File: src/rtl/dac_spi_tx_pkg.sv
// Shared definitions for the MCP4911-class DAC serialiser: FSM states,
// frame geometry, default configuration nibble and the frame builder.
package dac_spi_tx_pkg;

  typedef enum logic [1:0] {
    ST_IDLE  = 2'd0,
    ST_SHIFT = 2'd1,
    ST_LATCH = 2'd2,
    ST_DONE  = 2'd3
  } state_t;

  localparam int FRAME_W = 16;
  localparam int DATA_W  = 10;

  // write=0, BUF=0, GA=1 (1x gain), SHDN=1 (output active)
  localparam logic [3:0] CFG_BITS_DEF = 4'b0011;

  // Index of the final SCK half-period in a 16-bit frame (32 half-periods).
  localparam logic [4:0] LAST_HALF = 5'd31;

  // Command word: config nibble, DAC code, two don't-care LSBs sent as 0.
  function automatic logic [FRAME_W-1:0] build_frame(input logic [3:0]        cfg,
                                                     input logic [DATA_W-1:0] code);
    return {cfg, code, 2'b00};
  endfunction

endpackage

File: src/rtl/dac_spi_tx_sck_divider.sv
// Half-period tick generator: o_tick is high for one cycle at the end of
// every CLK_DIV enabled cycles. Clearing returns the count to zero.
module sck_divider #(
  parameter int CLK_DIV = 25
) (
  input  logic i_clk,
  input  logic i_rst_n,
  input  logic i_en,
  input  logic i_clr,
  output logic o_tick
);

  localparam int              CW   = $clog2(CLK_DIV);
  localparam logic [CW-1:0]   TERM = CW'(CLK_DIV - 1);

  logic [CW-1:0] r_cnt;

  // Count enabled cycles, wrapping at the terminal count.
  always_ff @(posedge i_clk) begin
    if (!i_rst_n || i_clr) begin
      r_cnt <= '0;
    end else if (i_en) begin
      r_cnt <= (r_cnt == TERM) ? '0 : r_cnt + 1'b1;
    end
  end

  assign o_tick = i_en && (r_cnt == TERM);

endmodule

File: src/rtl/dac_spi_tx.sv
// Serialises 10-bit DAC codes into 16-bit SPI write frames (mode 0,0),
// then pulses LDAC. A one-deep pending register holds a sample that
// arrives while a frame is in flight; a newer sample replaces it.
module dac_spi_tx
  import dac_spi_tx_pkg::*;
#(
  parameter int         CLK_DIV  = 25,
  parameter logic [3:0] CFG_BITS = CFG_BITS_DEF
) (
  input  logic              sysclk,
  input  logic              rst_n,
  input  logic              load,
  input  logic [DATA_W-1:0] data_in,
  output logic              busy,
  output logic              done,
  output logic              overrun,
  output logic              dac_cs,
  output logic              dac_sck,
  output logic              dac_sdi,
  output logic              dac_ld
);

  state_t             r_state,  w_state;
  logic [FRAME_W-1:0] r_shift,  w_shift;
  logic [4:0]         r_hcnt,   w_hcnt;
  logic               r_pend_vld, w_pend_vld;
  logic [DATA_W-1:0]  r_pend,   w_pend;
  logic               r_ovr,    w_ovr;
  logic               r_sck,    w_sck;
  logic               r_sdi,    w_sdi;
  logic               r_busy, r_done, r_cs, r_ld;

  logic               w_div_en;
  logic               w_tick;
  logic               w_start;
  logic [DATA_W-1:0]  w_start_data;

  // The divider times both the SCK half-periods and the LDAC low pulse.
  assign w_div_en = (r_state == ST_SHIFT) || (r_state == ST_LATCH);

  sck_divider #(
    .CLK_DIV (CLK_DIV)
  ) u_div (
    .i_clk   (sysclk),
    .i_rst_n (rst_n),
    .i_en    (w_div_en),
    .i_clr   (!w_div_en),
    .o_tick  (w_tick)
  );

  // Next-state, pending-register and serial-pin decisions.
  always_comb begin
    w_state      = r_state;
    w_shift      = r_shift;
    w_hcnt       = r_hcnt;
    w_pend_vld   = r_pend_vld;
    w_pend       = r_pend;
    w_ovr        = 1'b0;
    w_sck        = r_sck;
    w_sdi        = r_sdi;
    w_start      = 1'b0;
    w_start_data = data_in;

    // While a frame is active, a new sample is parked; replacing a parked one flags overrun.
    if ((r_state != ST_IDLE) && load) begin
      w_pend     = data_in;
      w_pend_vld = 1'b1;
      w_ovr      = r_pend_vld;
    end

    case (r_state)
      ST_IDLE: begin
        if (load) begin
          w_start      = 1'b1;
          w_start_data = data_in;
        end else if (r_pend_vld) begin
          w_start      = 1'b1;
          w_start_data = r_pend;
        end
      end
      ST_SHIFT: begin
        if (w_tick) begin
          w_hcnt = r_hcnt + 5'd1;
          if (!r_sck) begin
            w_sck = 1'b1;
          end else begin
            // Falling edge: present the next bit for the DAC's next rising-edge sample.
            w_sck   = 1'b0;
            w_shift = r_shift << 1;
            w_sdi   = r_shift[FRAME_W-2];
            if (r_hcnt == LAST_HALF) begin
              w_sdi   = 1'b0;
              w_hcnt  = 5'd0;
              w_state = ST_LATCH;
            end
          end
        end
      end
      ST_LATCH: begin
        if (w_tick) begin
          w_state = ST_DONE;
        end
      end
      ST_DONE: begin
        // A sample loaded in this very cycle is newer than anything parked.
        if (load) begin
          w_start      = 1'b1;
          w_start_data = data_in;
        end else if (r_pend_vld) begin
          w_start      = 1'b1;
          w_start_data = r_pend;
        end else begin
          w_state = ST_IDLE;
        end
      end
    endcase

    if (w_start) begin
      w_state    = ST_SHIFT;
      w_shift    = build_frame(CFG_BITS, w_start_data);
      w_sdi      = CFG_BITS[3];
      w_sck      = 1'b0;
      w_hcnt     = 5'd0;
      w_pend_vld = 1'b0;
    end
  end

  // Control state and registered pins; reset aborts any frame on the next edge.
  always_ff @(posedge sysclk) begin
    if (!rst_n) begin
      r_state    <= ST_IDLE;
      r_hcnt     <= 5'd0;
      r_pend_vld <= 1'b0;
      r_ovr      <= 1'b0;
      r_sck      <= 1'b0;
      r_sdi      <= 1'b0;
      r_busy     <= 1'b0;
      r_done     <= 1'b0;
      r_cs       <= 1'b1;
      r_ld       <= 1'b1;
    end else begin
      r_state    <= w_state;
      r_hcnt     <= w_hcnt;
      r_pend_vld <= w_pend_vld;
      r_ovr      <= w_ovr;
      r_sck      <= w_sck;
      r_sdi      <= w_sdi;
      r_busy     <= (w_state != ST_IDLE);
      r_done     <= (w_state == ST_DONE);
      r_cs       <= (w_state != ST_SHIFT);
      r_ld       <= (w_state != ST_LATCH);
    end
  end

  // Frame and parked-sample data; qualified by state and r_pend_vld, so never reset.
  always_ff @(posedge sysclk) begin
    r_shift <= w_shift;
    r_pend  <= w_pend;
  end

  assign busy    = r_busy;
  assign done    = r_done;
  assign overrun = r_ovr;
  assign dac_cs  = r_cs;
  assign dac_sck = r_sck;
  assign dac_sdi = r_sdi;
  assign dac_ld  = r_ld;

endmodule

File: config.mk
export PLATFORM = asap7
export DESIGN_NAME = dac_spi_tx
export DESIGN_NICKNAME = d
export VERILOG_FILES = /design/src/rtl/dac_spi_tx_pkg.sv /design/src/rtl/dac_spi_tx_sck_divider.sv /design/src/rtl/dac_spi_tx.sv
export SDC_FILE = /design/constraint.sdc
export NUM_CORES = 1
export LEC_CHECK = 0
export BUFFER_PORTS_ARGS = -buffer_cell BUFx2_ASAP7_75t_R
export CORE_MARGIN = 1.5
export CORE_UTILIZATION = 60
export CORNER = TC
export CTS_CLUSTER_SIZE = 20
export DETAILED_ROUTE_END_ITERATION = 6
export HOLD_SLACK_MARGIN = 15.0
export MAX_ROUTING_LAYER = M5
export PLACE_DENSITY = 0.82
export SYNTH_ARGS = -nofsm -noshare
export SYNTH_HDL_FRONTEND = slang
export SYNTH_SLANG_ARGS = --single-unit
export TNS_END_PERCENT = 20
File: constraint.sdc
# times in ps, capacitances in fF
create_clock -name sysclk -period 360 [get_ports sysclk]
set_clock_uncertainty 10 [all_clocks]
set_input_delay 72 -clock sysclk [delete_from_list [all_inputs] [get_ports sysclk]]
set_output_delay 72 -clock sysclk [all_outputs]
set_load 2 [all_outputs]
File: asap7_excerpts/config.mk
# Some lines of asap7/config.mk
# The design's config.mk overrides what is set with ?=.
export DONT_USE_CELLS          = *x1p*_ASAP7* *xp*_ASAP7*
export DONT_USE_CELLS          += SDF* ICG*
export IO_PLACER_H             ?= M4
export IO_PLACER_V             ?= M5
export PLACE_DENSITY ?= 0.60
export MIN_ROUTING_LAYER       ?= M2
export MIN_CLK_ROUTING_LAYER   ?= M4
export MAX_ROUTING_LAYER       ?= M7
File: asap7_excerpts/tech.lef
# Some lines of asap7/lef/asap7_tech_1x_201209.lef
LAYER M1
  TYPE ROUTING ;
  DIRECTION VERTICAL ;
  PITCH 0.036 ;
  WIDTH 0.018 ;
END M1
LAYER M2
  TYPE ROUTING ;
  DIRECTION HORIZONTAL ;
  WIDTH 0.018 ;
  PITCH 0.045 0.036 ;
END M2
LAYER M3
  TYPE ROUTING ;
  DIRECTION VERTICAL ;
  PITCH 0.036 ;
  WIDTH 0.018 ;
END M3
LAYER M4
  TYPE ROUTING ;
  DIRECTION HORIZONTAL ;
  PITCH 0.048 ;
  WIDTH 0.024 ;
END M4
LAYER M5
  TYPE ROUTING ;
  DIRECTION VERTICAL ;
  PITCH 0.048 ;
  WIDTH 0.024 ;
END M5
LAYER M6
  TYPE ROUTING ;
  DIRECTION HORIZONTAL ;
  PITCH 0.064 ;
  WIDTH 0.032 ;
END M6
LAYER M7
  TYPE ROUTING ;
  DIRECTION VERTICAL ;
  PITCH 0.064 ;
  WIDTH 0.032 ;
  TYPE ROUTING ;
  DIRECTION VERTICAL ;
END M7
# Some lines of asap7/lef/asap7sc7p5t_28_R_1x_220121a.lef
SITE asap7sc7p5t
  CLASS CORE ;
  SIZE 0.054 BY 0.270 ;
END asap7sc7p5t
File: asap7_excerpts/setRC.tcl
# Some lines of asap7/setRC.tcl
# Resistance in kohm and capacitance in fF, per um of wire. Final timing uses extracted values instead.
set_layer_rc -layer M2 -resistance 4.62311E-02 -capacitance 1.84542E-01
set_layer_rc -layer M3 -resistance 3.63251E-02 -capacitance 1.53955E-01
set_layer_rc -layer M4 -resistance 2.03083E-02 -capacitance 1.89434E-01
set_layer_rc -layer M5 -resistance 1.93005E-02 -capacitance 1.71593E-01
set_layer_rc -layer M6 -resistance 1.18619E-02 -capacitance 1.76146E-01
set_layer_rc -layer M7 -resistance 1.25311E-02 -capacitance 1.47030E-01
set_wire_rc -signal -resistance 3.23151E-02 -capacitance 1.73323E-01
set_wire_rc -clock -resistance 5.13971E-02 -capacitance 1.44549E-01
File: asap7_excerpts/cells.lib
/* Excerpt of the cell library that the flow read, with its values unchanged. Cells: for some kinds
   of gate, the type with the most total area after synthesis of run 1. Some cells of the worst
   setup path after synthesis of run 1 are included. Delay tables are given for some arcs of that
   path, cut to the rows and columns near its slews and loads. Of an arc's conditions, only those
   that set its delay on the path are kept. All files have the units and conditions of the first.
   Everything else is left out. */
/* asap7/lib/NLDM/asap7sc7p5t_AO_RVT_TT_nldm_211120.lib.gz */
library (asap7sc7p5t_AO_RVT_TT_nldm_211120) {
  delay_model : table_lookup;
  capacitive_load_unit (1,ff);
  leakage_power_unit : "1pW";
  time_unit : "1ps";
  voltage_unit : "1V";
  nom_temperature : 25;
  nom_voltage : 0.7;
  operating_conditions (PVT_0P7V_25C) {
    process : 1;
    temperature : 25;
    voltage : 0.7;
  }
  lu_table_template (delay_template_7x7_x1) {
    variable_1 : input_net_transition;
    variable_2 : total_output_net_capacitance;
  }
  cell (AO211x2_ASAP7_75t_R) {
    area : 0.23328;
    leakage_power () {
      value : 187.765;
    }
    pin (Y) {
      direction : output;
      function : "(A1 * A2) + (B) + (C)";
      max_capacitance : 92.16;
    }
    pin (A1) {
      direction : input;
      capacitance : 0.904652;
    }
    pin (A2) {
      direction : input;
      capacitance : 0.85239;
    }
    pin (B) {
      direction : input;
      capacitance : 0.820134;
    }
    pin (C) {
      direction : input;
      capacitance : 0.859869;
    }
  }
  cell (AOI21x1_ASAP7_75t_R) {
    area : 0.11664;
    pin (Y) {
      direction : output;
      function : "(!A1 * !B) + (!A2 * !B)";
      max_capacitance : 23.04;
      timing () {
        related_pin : "B";
        timing_sense : negative_unate;
        timing_type : combinational;
        when : "(A1 * !A2)";
        cell_rise (delay_template_7x7_x1) {
          index_1 ("20, 40, 80");
          index_2 ("5.76, 11.52, 23.04");
          values ( \
            "34.8207, 57.2122, 101.641", \
            "41.5055, 63.7484, 108.211", \
            "54.1464, 77.5279, 121.396" \
          );
        }
        cell_fall (delay_template_7x7_x1) {
          index_1 ("10, 20, 40");
          index_2 ("1.44, 2.88, 5.76");
          values ( \
            "10.2108, 13.9394, 21.1245", \
            "13.32, 17.3159, 24.5138", \
            "17.6991, 23.159, 31.7754" \
          );
        }
      }
    }
    pin (A1) {
      direction : input;
      capacitance : 1.11252;
    }
    pin (A2) {
      direction : input;
      capacitance : 0.963289;
    }
    pin (B) {
      direction : input;
      capacitance : 1.13437;
    }
  }
}
/* asap7/lib/NLDM/asap7sc7p5t_OA_RVT_TT_nldm_211120.lib.gz */
library (asap7sc7p5t_OA_RVT_TT_nldm_211120) {
  lu_table_template (delay_template_7x7_x1) {
    variable_1 : input_net_transition;
    variable_2 : total_output_net_capacitance;
  }
  cell (OA221x2_ASAP7_75t_R) {
    area : 0.23328;
    leakage_power () {
      value : 222.365;
    }
    pin (Y) {
      direction : output;
      function : "(A1 * B1 * C) + (A1 * B2 * C) + (A2 * B1 * C) + (A2 * B2 * C)";
      max_capacitance : 92.16;
    }
    pin (A1) {
      direction : input;
      capacitance : 0.866054;
    }
    pin (A2) {
      direction : input;
      capacitance : 0.928107;
    }
    pin (B1) {
      direction : input;
      capacitance : 0.847594;
    }
    pin (B2) {
      direction : input;
      capacitance : 0.912555;
    }
    pin (C) {
      direction : input;
      capacitance : 0.898124;
    }
  }
  cell (OA31x2_ASAP7_75t_R) {
    area : 0.2187;
    pin (Y) {
      direction : output;
      function : "(A1 * B1) + (A2 * B1) + (A3 * B1)";
      max_capacitance : 92.16;
      timing () {
        related_pin : "A1";
        timing_sense : positive_unate;
        timing_type : combinational;
        cell_rise (delay_template_7x7_x1) {
          index_1 ("40, 80");
          index_2 ("1.44, 2.88");
          values ( \
            "38.744, 42.7384", \
            "48.8589, 52.9174" \
          );
        }
      }
    }
    pin (A1) {
      direction : input;
      capacitance : 0.881756;
    }
    pin (A2) {
      direction : input;
      capacitance : 0.886317;
    }
    pin (A3) {
      direction : input;
      capacitance : 1.06364;
    }
    pin (B1) {
      direction : input;
      capacitance : 0.5018;
    }
  }
}
/* asap7/lib/NLDM/asap7sc7p5t_SEQ_RVT_TT_nldm_220123.lib */
library (asap7sc7p5t_SEQ_RVT_TT_nldm_220123) {
  lu_table_template (delay_template_7x7) {
    variable_1 : input_net_transition;
    variable_2 : total_output_net_capacitance;
  }
  cell (DFFHQNx1_ASAP7_75t_R) {
    area : 0.2916;
    leakage_power () {
      value : 229.737;
    }
    pin (QN) {
      direction : output;
      function : "IQN";
      max_capacitance : 46.08;
      timing () {
        related_pin : "CLK";
        timing_sense : non_unate;
        timing_type : rising_edge;
        cell_fall (delay_template_7x7) {
          index_1 ("5, 10, 20");
          index_2 ("1.44, 2.88, 5.76");
          values ( \
            "50.6291, 58.9449, 71.3712", \
            "52.3665, 60.6831, 73.1098", \
            "55.6394, 63.9543, 76.3841" \
          );
        }
      }
    }
    pin (CLK) {
      direction : input;
      capacitance : 0.474736;
    }
    pin (D) {
      direction : input;
      capacitance : 0.558822;
    }
    ff (IQN,IQNN) {
      clocked_on : "CLK";
      next_state : "!D";
    }
  }
}
/* asap7/lib/NLDM/asap7sc7p5t_SIMPLE_RVT_TT_nldm_211120.lib.gz */
library (asap7sc7p5t_SIMPLE_RVT_TT_nldm_211120) {
  lu_table_template (delay_template_7x7_x1) {
    variable_1 : input_net_transition;
    variable_2 : total_output_net_capacitance;
  }
  cell (XOR2x2_ASAP7_75t_R) {
    area : 0.16038;
    pin (Y) {
      direction : output;
      function : "(A * !B) + (!A * B)";
      max_capacitance : 92.16;
      timing () {
        related_pin : "B";
        timing_sense : negative_unate;
        timing_type : combinational;
        when : "A";
        cell_rise (delay_template_7x7_x1) {
          index_1 ("20, 40, 80");
          index_2 ("2.88, 5.76, 11.52");
          values ( \
            "41.5295, 48.0387, 59.902", \
            "47.4716, 53.9766, 65.8144", \
            "55.7896, 62.2897, 74.1808" \
          );
        }
      }
    }
    pin (A) {
      direction : input;
      capacitance : 0.920837;
    }
    pin (B) {
      direction : input;
      capacitance : 0.972031;
    }
  }
}
# After elaboration in Yosys (flattened, before gate mapping)

Index checks and enable logic that the tools add are counted.

Register bits: 43
Latch bits: 0
RAM bits: 0
Memory bits (read-only): 0
Bits of input ports: 13
Output and inout bits: 7
Word-level logic and storage cells: 66
Memories kept: 0

Add/subtract/negate cells: 2
$mul: 0
Divide/modulo/power cells: 0
Order comparisons: 0
Equal/unequal tests: 8
Shift operators: 0
Multiplexer cells: 23
Bitwise operators: 1
Reductions and logical operators: 18

Operators with widths:

| kind                                                                    | count |
|---|---|
| 12-bit 2-to-1 mux                                                       | 4 |
| 10-bit 2-to-1 mux                                                       | 3 |
| 5-bit 2-to-1 mux                                                        | 3 |
| 2-bit 2-to-1 mux                                                        | 7 |
| 5-bit by 1-bit adder with 5-bit output, second input constant           | 2 |
| 5-bit equality test, second input constant                              | 2 |
| 2-bit nonzero test                                                      | 5 |
| 2-bit equality test, second input constant                              | 3 |
| 2-bit case mux with 3 select lines                                      | 1 |
| 3-bit AND reduction                                                     | 2 |
| 1-bit 2-to-1 mux                                                        | 5 |
| 2-bit AND reduction                                                     | 2 |
| 2-bit OR reduction                                                      | 2 |
| 2-bit by 1-bit equality test with 1-bit output, second input constant   | 1 |
| 1-bit logical AND                                                       | 2 |
| 1-bit logical NOT                                                       | 2 |
| 2-bit logical NOT                                                       | 1 |
| 1-bit logical OR                                                        | 2 |
| 2-bit by 1-bit inequality test with 1-bit output, second input constant | 1 |
| 2-bit inequality test, second input constant                            | 1 |
| 1-bit inverter                                                          | 1 |

# Depth between registers and ports, before layout

Gate-level depths: netlist of run 1.

Depth after elaboration: 7
Depth in mapped cells: 6
Depth with buffers taken out: 4

# Cells and area by module

From an unflattened synthesis of run 1, not the netlist that was laid out.

Cells, all modules: 206
Area, all modules: 27.819 um^2

By module, submodules not included:

| module      | instances | cells an instance | area each (um^2) | seq. area each (um^2) |
|---|---|---|---|---|
| dac_spi_tx  | 1         | 179               | 24.247           | 11.081 |
| sck_divider | 1         | 27                | 3.572            | 1.458 |

# Least setup slack after synthesis of run 1

Ideal clock, no wire load.

Kind: reg-to-reg
From: register r_state[0]
To: register r_shift[10]
Setup time: 20.2 ps
Arrival: 231.6 ps
Data required time: 329.8 ps
Setup slack: 98.2 ps
Stages on the path, launching flop included: 5
Buffers on the path: 0
Period minus slack after synthesis: 261.8 ps
Path through: DFFHQNx1 XOR2x2 AOI21x1 AOI21x1 OA31x2

Longest elaborated chain between the ends: 5
Elaborated cells between the ends (all ways): 14
Those cells by class: eq/ne: 3; mux: 3; reduce/logical: 8

RTL lines:

| what                                                                           | RTL line          | RTL |
|---|---|---|
| start: declaration                                                             | dac_spi_tx.sv:23  | `state_t r_state, w_state;` |
| start signal: assignment                                                       | dac_spi_tx.sv:142 | `r_state <= w_state;` |
| 2-bit equality test (tied with other cells)                                    | dac_spi_tx.sv:71  | `case (r_state)` |
| 2-bit OR reduction (no source line) / 1-bit logical OR (equally long branches) | -                 |  |
| 1-bit 2-to-1 mux / 1-bit logical AND (equally long branches)                   | -                 |  |
| 2-bit nonzero test (no source line)                                            | -                 |  |
| 3-bit AND reduction (no source line)                                           | -                 |  |
| end signal: assignment                                                         | dac_spi_tx.sv:157 | `r_shift <= w_shift;` |
| end: declaration                                                               | dac_spi_tx.sv:24  | `logic [FRAME_W-1:0] r_shift, w_shift;` |

Parallel ways exist; a longest one is shown, timed or not.
A chain may end at the register's enable or synchronous reset.

# Worst setup path after layout of run 1

From: register r_state[0]
To: register r_shift[9]

The elaborated chain is that of the path after synthesis.

# Cells and area after synthesis of run 1, for the excerpt's cell types

Instances and area:

| cell type        | count | area (um^2) |
|---|---|---|
| DFFHQNx1         | 43    | 12.539 |
| AO211x2          | 10    | 2.333 |
| OA221x2          | 9     | 2.100 |
| OA31x2           | 9     | 1.968 |
| AOI21x1          | 4     | 0.467 |
| XOR2x2           | 2     | 0.321 |
| other types (23) | 159   | 13.312 |
| total            | 236   | 33.038 |

# Slew, load and delay along the worst setup path after synthesis of run 1

Ideal clock, no wire load.

Kind: reg-to-reg
Clock arrival at the launching flip-flop: 0.0 ps

Arc by arc:

| cell type | arc     | transitions | input transition (ps) | fanout | load (fF) | arc delay (ps) |
|---|---|---|---|---|---|---|
| DFFHQNx1  | CLK->QN | rise->fall  | 0.0                   | 5      | 4.08      | 62.4 |
| XOR2x2    | B->Y    | fall->rise  | 42.5                  | 5      | 3.30      | 48.9 |
| AOI21x1   | B->Y    | rise->fall  | 21.0                  | 7      | 5.58      | 24.4 |
| AOI21x1   | B->Y    | fall->rise  | 43.5                  | 9      | 7.79      | 50.5 |
| OA31x2    | A1->Y   | rise->rise  | 76.3                  | 1      | 0.56      | 45.4 |

Arrival: 231.6 ps
Data required time: 329.8 ps
Setup slack: 98.2 ps

==> flow_summary.json, run 1 <==
{
  "multiInputGateArea_sq_um": 17.6,
  "start_kind": "flop",
  "wl_microns": 522,
  "grtUsagem3_pct": 12.1,
  "syn-cell-area_sq_um": 33.0,
  "vias_per_cell": 6.67,
  "cts_hold_buf": 0,
  "critical_path_class": "reg -> reg",
  "crit_top_cell": "AOI21x1",
  "synth_area_leaders": "DFFHQNx1 38%, AO211x2 7.1%, OA221x2 6.4%, OA31x2 6.0%, INVx1 5.6%",
  "start_util_pct": 61.3,
  "antennaDiodeCount": 0,
  "seq_area_frac_synth_pct": 38.0,
  "required_ps": 391,
  "ys_types": 29,
  "portBuffers": 19,
  "path_max_fanout": 11,
  "setup_tns_ps": 0,
  "critPathMaxStageDelay_ps": 76,
  "cap_violations": 0,
  "synthFlopType": "DFFHQNx1",
  "rows": 27,
  "yosysTopAreaCell": "DFFHQNx1",
  "cpMaxStageDelayCell": "DFFHQNx1",
  "grt_max_degree": 23,
  "postCtsSetupBuffers": 0,
  "grt_use_m2_pct": 13.9,
  "dieArea_sq_um": 109,
  "syn_inst": 236,
  "period_share_pct": 86.4,
  "cts_max_path_buffers": 2,
  "clk_pin_slew_ps": 39,
  "clock_latency_ps": 55,
  "ios": 20,
  "synth_top_area_share_pct": 38.0,
  "arrival_ps": 342,
  "ys_async_sr_fraction_pct": 0,
  "globalplace.congestion": 0.552,
  "hpwlAfterDp_microns": 387,
  "wl_per_cell_microns": 1.69,
  "clockRootBuffer": "BUFx2",
  "post-route-min-period_ps": 311,
  "drc": 0,
  "post_cts_resized": 0,
  "p_total_uw": 305,
  "die_w_microns": 10.4,
  "grt_overflow": 0,
  "critical_path.cell_chain": "XOR2x2 > AOI21x1 > AOI21x1 > OA31x2",
  "status": "complete, no violations",
  "leakage_uw": 0.0270,
  "core-area_sq_um": 53.9,
  "grt_busiest_layer": "M2",
  "drt-initial-drc-count": 20,
  "relSlewSlack_pct": 65.9,
  "die_y_microns": 10.4,
  "worst_slew_pin_slew_ps": 109,
  "finalMaxSlewViolations": 0,
  "numCtsBuffers": 5,
  "p_per_area_nw_per_um2": 8460,
  "ir_drop_v": 0.00196,
  "fill_cells": 270,
  "m4_usage_pct": 1.84,
  "worstHoldPathType": "in -> reg",
  "endpoint_kind": "flop",
  "grt_pass1_vias": 1944,
  "drt_first_pass_iters": 2,
  "cts_tree": "built",
  "yosysMostFrequentCell": "DFFHQNx1",
  "fmax_ghz": 3.22,
  "ys_seq_elements": 43,
  "avgSynthCellArea_sq_um": 0.140,
  "register_area_sq_um": 12.5,
  "layout.nets": 267,
  "syn-num-nets": 249,
  "grt_pass1_wl_microns": 888,
  "synth_top_cells_by_count": "43 x DFFHQNx1, 42 x INVx1, 21 x NOR2x1",
  "syn_to_final_growth_pct": 9.05,
  "antenna_left": 0,
  "clock-sinks": 43,
  "yosys_warnings": 1,
  "drive_above_1_share_pct": 32.7,
  "grt_usage_pct": 7.95,
  "htree_levels": 2,
  "rsz0062_at_grt": "false",
  "hold_viol_final": 0,
  "setup_viol": 0,
  "vias": 2054
}
final timing paths:
path,from,endpoint,slack (ps),cells past startpoint
worst max-delay path,r_state[0],r_shift[9],49,4
worst max register to register,r_state[0],r_shift[9],49,4
worst min register to register,dac_sdi,dac_sdi,46,1
worst min-delay path,rst_n,dac_cs,18,2
stage by stage:
stage	util, %	hold slack [ps]	instances	cell area (sq um)	worst slack, ps
floorplan	-	45.5	236	33.0	98.2
global placement	65.9	47.5	301	35.5	59.2
detailed placement	65.9	48.3	301	35.5	53.0
CTS	66.8	17.3	308	36.0	50.9
global route	66.8	15.7	308	36.0	38.1
finish	66.8	18.5	308	36.0	49.1
where the power goes:
part / leakage (uW) / total [uW] / switching [uW] / internal [uW]
logic: 0.0169 / 67.3 / 32.4 / 35.0
registers: 0.00962 / 175 / 11.1 / 164
clock network: 0.000486 / 62.6 / 44.5 / 18.1
placed cells by master, fill, tap and decap left out, types with 3 or more instances in the layout:
cell / netlist / layout
DFFHQNx1: 43 / 43
AND2x2: 5 / 5
OA21x2: 5 / 5
OR4x1: 10 / 10
OR3x1: 7 / 7
NOR2x1: 21 / 21
BUFx2: 7 / 25
AND3x1: 10 / 10
INVx1: 42 / 42
OA221x2: 9 / 9
AO211x2: 10 / 10
OA211x2: 5 / 5
AO21x1: 17 / 17
AOI21x1: 4 / 4
OA31x2: 9 / 9
AOI211x1: 3 / 3
NAND2x1: 6 / 6
critical path: cells and delay by family, from the launching register on:
family | cells | cell delay, ps
flip-flops | 1 | 76
XOR/XNOR | 1 | 51
AO/OA/AOI/OAI | 3 | 158
kinds of logic after synthesis:
| family | synth area share, % |
|---|---|
| simple gates | 19.2 |
| xor+xnor | 0.971 |
| compound gates | 33.1 |
| flops | 38.0 |
| buf+inv | 8.78 |
flip-flops by register name, indices dropped and copies added (netlist names):
| name | cells |
|---|---|
| busy | 1 |
| overrun | 1 |
| r_pend | 10 |
| u_div.r_cnt | 5 |
| dac_ld | 1 |
| r_state | 2 |
| done | 1 |
| dac_sdi | 1 |
| r_hcnt | 5 |
| dac_cs | 1 |
| r_pend_vld | 1 |
| dac_sck | 1 |
| r_shift | 13 |
metal layers:
layer  wire length, microns  part of all wire [%]
M2                      223                    43
M3                      251                    48
M4                       32                   6.1
M5                       14                   2.7
M6                        0                     0
M7                        0                     0
layout make-up:
type | count | share of cell area [%]
Sequential cell | 43 | 34.8
Clock buffer | 6 | 1.21
Tap cell | 54 | 4.37
Timing Repair Buffer | 23 | 5.14
Clock inverter | 1 | 0.202
Multi-Input combinational cell | 137 | 48.8
Inverter | 44 | 5.42
(Power assumes the default switching activity.)
==> run 2, diff against run 1 <==
--- a/config.mk
+++ b/config.mk
@@ -16,5 +16,7 @@
 export PLACE_DENSITY = 0.82
 export SYNTH_ARGS = -nofsm -noshare
 export SYNTH_HDL_FRONTEND = slang
+export SYNTH_HIERARCHICAL = 1
+export SYNTH_MINIMUM_KEEP_SIZE = 0
 export SYNTH_SLANG_ARGS = --single-unit
-export TNS_END_PERCENT = 20
+export TNS_END_PERCENT = 100
==> constraint.sdc (replaced) <==
# times in ps, capacitances in fF
create_clock -name sysclk -period 364 [get_ports sysclk]
set_clock_uncertainty 10 [all_clocks]
set_input_delay 72.8 -clock sysclk [delete_from_list [all_inputs] [get_ports sysclk]]
set_output_delay 72.8 -clock sysclk [all_outputs]
set_load 2 [all_outputs]
==> flow_summary.json, run 2 <==
{
  "yosys_warnings": 33,
  "clkPwrFrac_pct": 24.7,
  "fin_ws_ps": 23.3,
  "wl_microns": 477,
  "rows": 24,
  "grt_max_degree": 20,
  "cts_hold_buf": 0,
  "fmax_ghz": 2.94,
  "clockRootBuffer": "BUFx2",
  "place_inst": 268,
  "worstHoldPathType": "in -> reg",
  "avgSynthCellArea_sq_um": 0.135,
  "antennaDiodeCount": 0,
  "wl_per_cell_microns": 1.73,
  "setup_tns_ps": 0,
  "critical_path_class": "reg -> reg",
  "swShare_pct": 25.9,
  "crit_family": "simple AND/OR/NAND/NOR gates",
  "yosysTopAreaCell": "DFFHQNx1",
  "endpoint_kind": "flop",
  "start_util_pct": 63.6,
  "synthFlopType": "DFFHQNx1",
  "rsz0062_at_grt": "false",
  "postCtsSetupBuffers": 0,
  "worst_slew_pin_slew_ps": 120,
  "grt_pass1_vias": 1777,
  "regMostFlops": "r_shift",
  "holdPathStages": 2,
  "cts_max_path_buffers": 2,
  "critical_path.cell_chain": "XOR2x2 > AND2x2 > AND2x2 > INVx1 > OR4x1 > BUFx3 > AOI21x1 > AO222x2",
  "ir_drop_v": 0.00205,
  "syn_to_final_growth_pct": 11.2,
  "dieArea_sq_um": 96.2,
  "p_per_area_nw_per_um2": 9310,
  "post_cts_resized": 0,
  "status": "complete, no violations",
  "switching_power_uw": 74.6,
  "arrival_ps": 373,
  "die_w_microns": 9.81,
  "core-area_sq_um": 43.7,
  "htree_levels": 2,
  "finalMaxSlewViolations": 0,
  "drt-initial-drc-count": 20,
  "start_kind": "flop",
  "seq_area_frac_synth_pct": 45.1,
  "reg2regPathDepth": 8,
  "pwr-share-seq_pct": 58.2,
  "yosysMostFrequentCell": "DFFHQNx1",
  "ys_seq_elements": 43,
  "cp.depth": 8,
  "ys_types": 30,
  "cpMaxStageDelayCell": "DFFHQNx1",
  "relSlewSlack_pct": 62.5,
  "synth_area_leaders": "DFFHQNx1 45%, AND2x2 5.3%, AO21x1 5.3%, AO222x2 5.0%, INVx1 4.7%",
  "hpwlAfterDp_microns": 353,
  "grt_usage_pct": 8.05,
  "holdWs_ps": 23.0,
  "ios": 20,
  "dp_slack_ps": 28.8,
  "syn-cell-area_sq_um": 27.8,
  "crit_top_cell": "AND2x2",
  "grt_pass1_wl_microns": 793,
  "fill_cells": 225,
  "drive_above_1_share_pct": 33.8,
  "clk_pin_slew_ps": 39,
  "leakage_uw": 0.0262,
  "syn-num-nets": 219,
  "ys_async_sr_fraction_pct": 0,
  "hold_viol_final": 0,
  "die_y_microns": 9.81,
  "final_common_cell": "DFFHQNx1",
  "portBuffers": 19,
  "reg.largest.list": "r_shift x13, r_pend x10",
  "numCtsBuffers": 5,
  "synth_top_cells_by_count": "43 x DFFHQNx1, 30 x INVx1, 17 x AND2x2, 17 x AO21x1, 11 x NAND2x1",
  "critPathMaxStageDelay_ps": 63,
  "synth_top_area_share_pct": 45.1,
  "grt_overflow": 0,
  "layout.nets": 240,
  "post-route-util_pct": 70.7,
  "drc": 0,
  "comb_power_share_pct": 17.1,
  "post-route-min-period_ps": 341,
  "cap_violations": 0,
  "layout_common_cells": "43 x DFFHQNx1, 30 x INVx1, 25 x BUFx2",
  "vias": 1912,
  "cts_tree": "built",
  "vias_per_cell": 6.93,
  "crit_buf_inv": 2,
  "largest_reg_flops": 13,
  "intPower_uw": 213,
  "clock-sinks": 43,
  "layoutNonFillerInstCount": 276,
  "setup_viol": 0,
  "path_max_fanout": 13,
  "required_ps": 397,
  "clock_latency_ps": 55,
  "globalplace.congestion": 0.556,
  "antenna_left": 0,
  "period_share_pct": 93.6,
  "drt_first_pass_iters": 3,
  "syn_inst": 206
}
-- run 2: cell families after synthesis --
family,count (synthesis),share of synthesized area [%]
AOI/OAI and AO/OA,50,21.2
xor gates and xnor gates,6,3.51
buffers and inverters,42,8.02
DFF,43,45.1
and+or+nand+nor,65,22.2
-- run 2: worst register-to-register path, stage delays in order, from the launching register on --
cell and delay, ps:
DFFHQNx1 63, XOR2x2 52, AND2x2 30, AND2x2 22, INVx1 15, OR4x1 51, BUFx3 39, AOI21x1 19
AO222x2 28
-- run 2: power groups by stage --
stage          sequential [uW]  clock [uW]  combinational (uW)
6_report                   168        71.1                49.3
5_1_grt                    168        74.7                51.7
4_1_cts                    168        70.5                49.3
3_5_place_dp               174           0                49.1
3_3_place_gp               174           0                48.1
2_1_floorplan              173           0                41.8
-- run 2: final timing paths --
kind	start	endpoint	slack [ps]
setup / recovery	r_state[0]	r_shift[9]	23
hold / removal	data_in[4]	r_pend[4]	23
setup reg to reg	r_state[0]	r_shift[9]	23
hold reg to reg	r_shift[2]	r_shift[3]	54
-- run 2: final cells by class --
type                            count  area (sq um)  share of cell area, %
Inverter                           32          1.46                   4.71
Clock buffer                        8         0.671                   2.17
Tap cell                           48          1.40                   4.52
Timing Repair Buffer               24          1.82                   5.89
Multi-Input combinational cell    121          13.0                   42.2
Sequential cell                    43          12.5                   40.5
-- run 2: per-stage QoR --
step                      area, sq um  power (uW)
after floorplan                  27.8         215
after global placement           30.3         222
after detailed placement         30.3         223
after CTS                        30.9         288
after global routing             30.9         295
final                            30.9         288
-- run 2: routing by layer --
layer / wire length, microns / GRT usage [%]
M7: 0 / -
M6: 0 / -
M5: 20 / 2.28
M4: 38 / 2.16
M3: 229 / 11.7
M2: 188 / 14.1
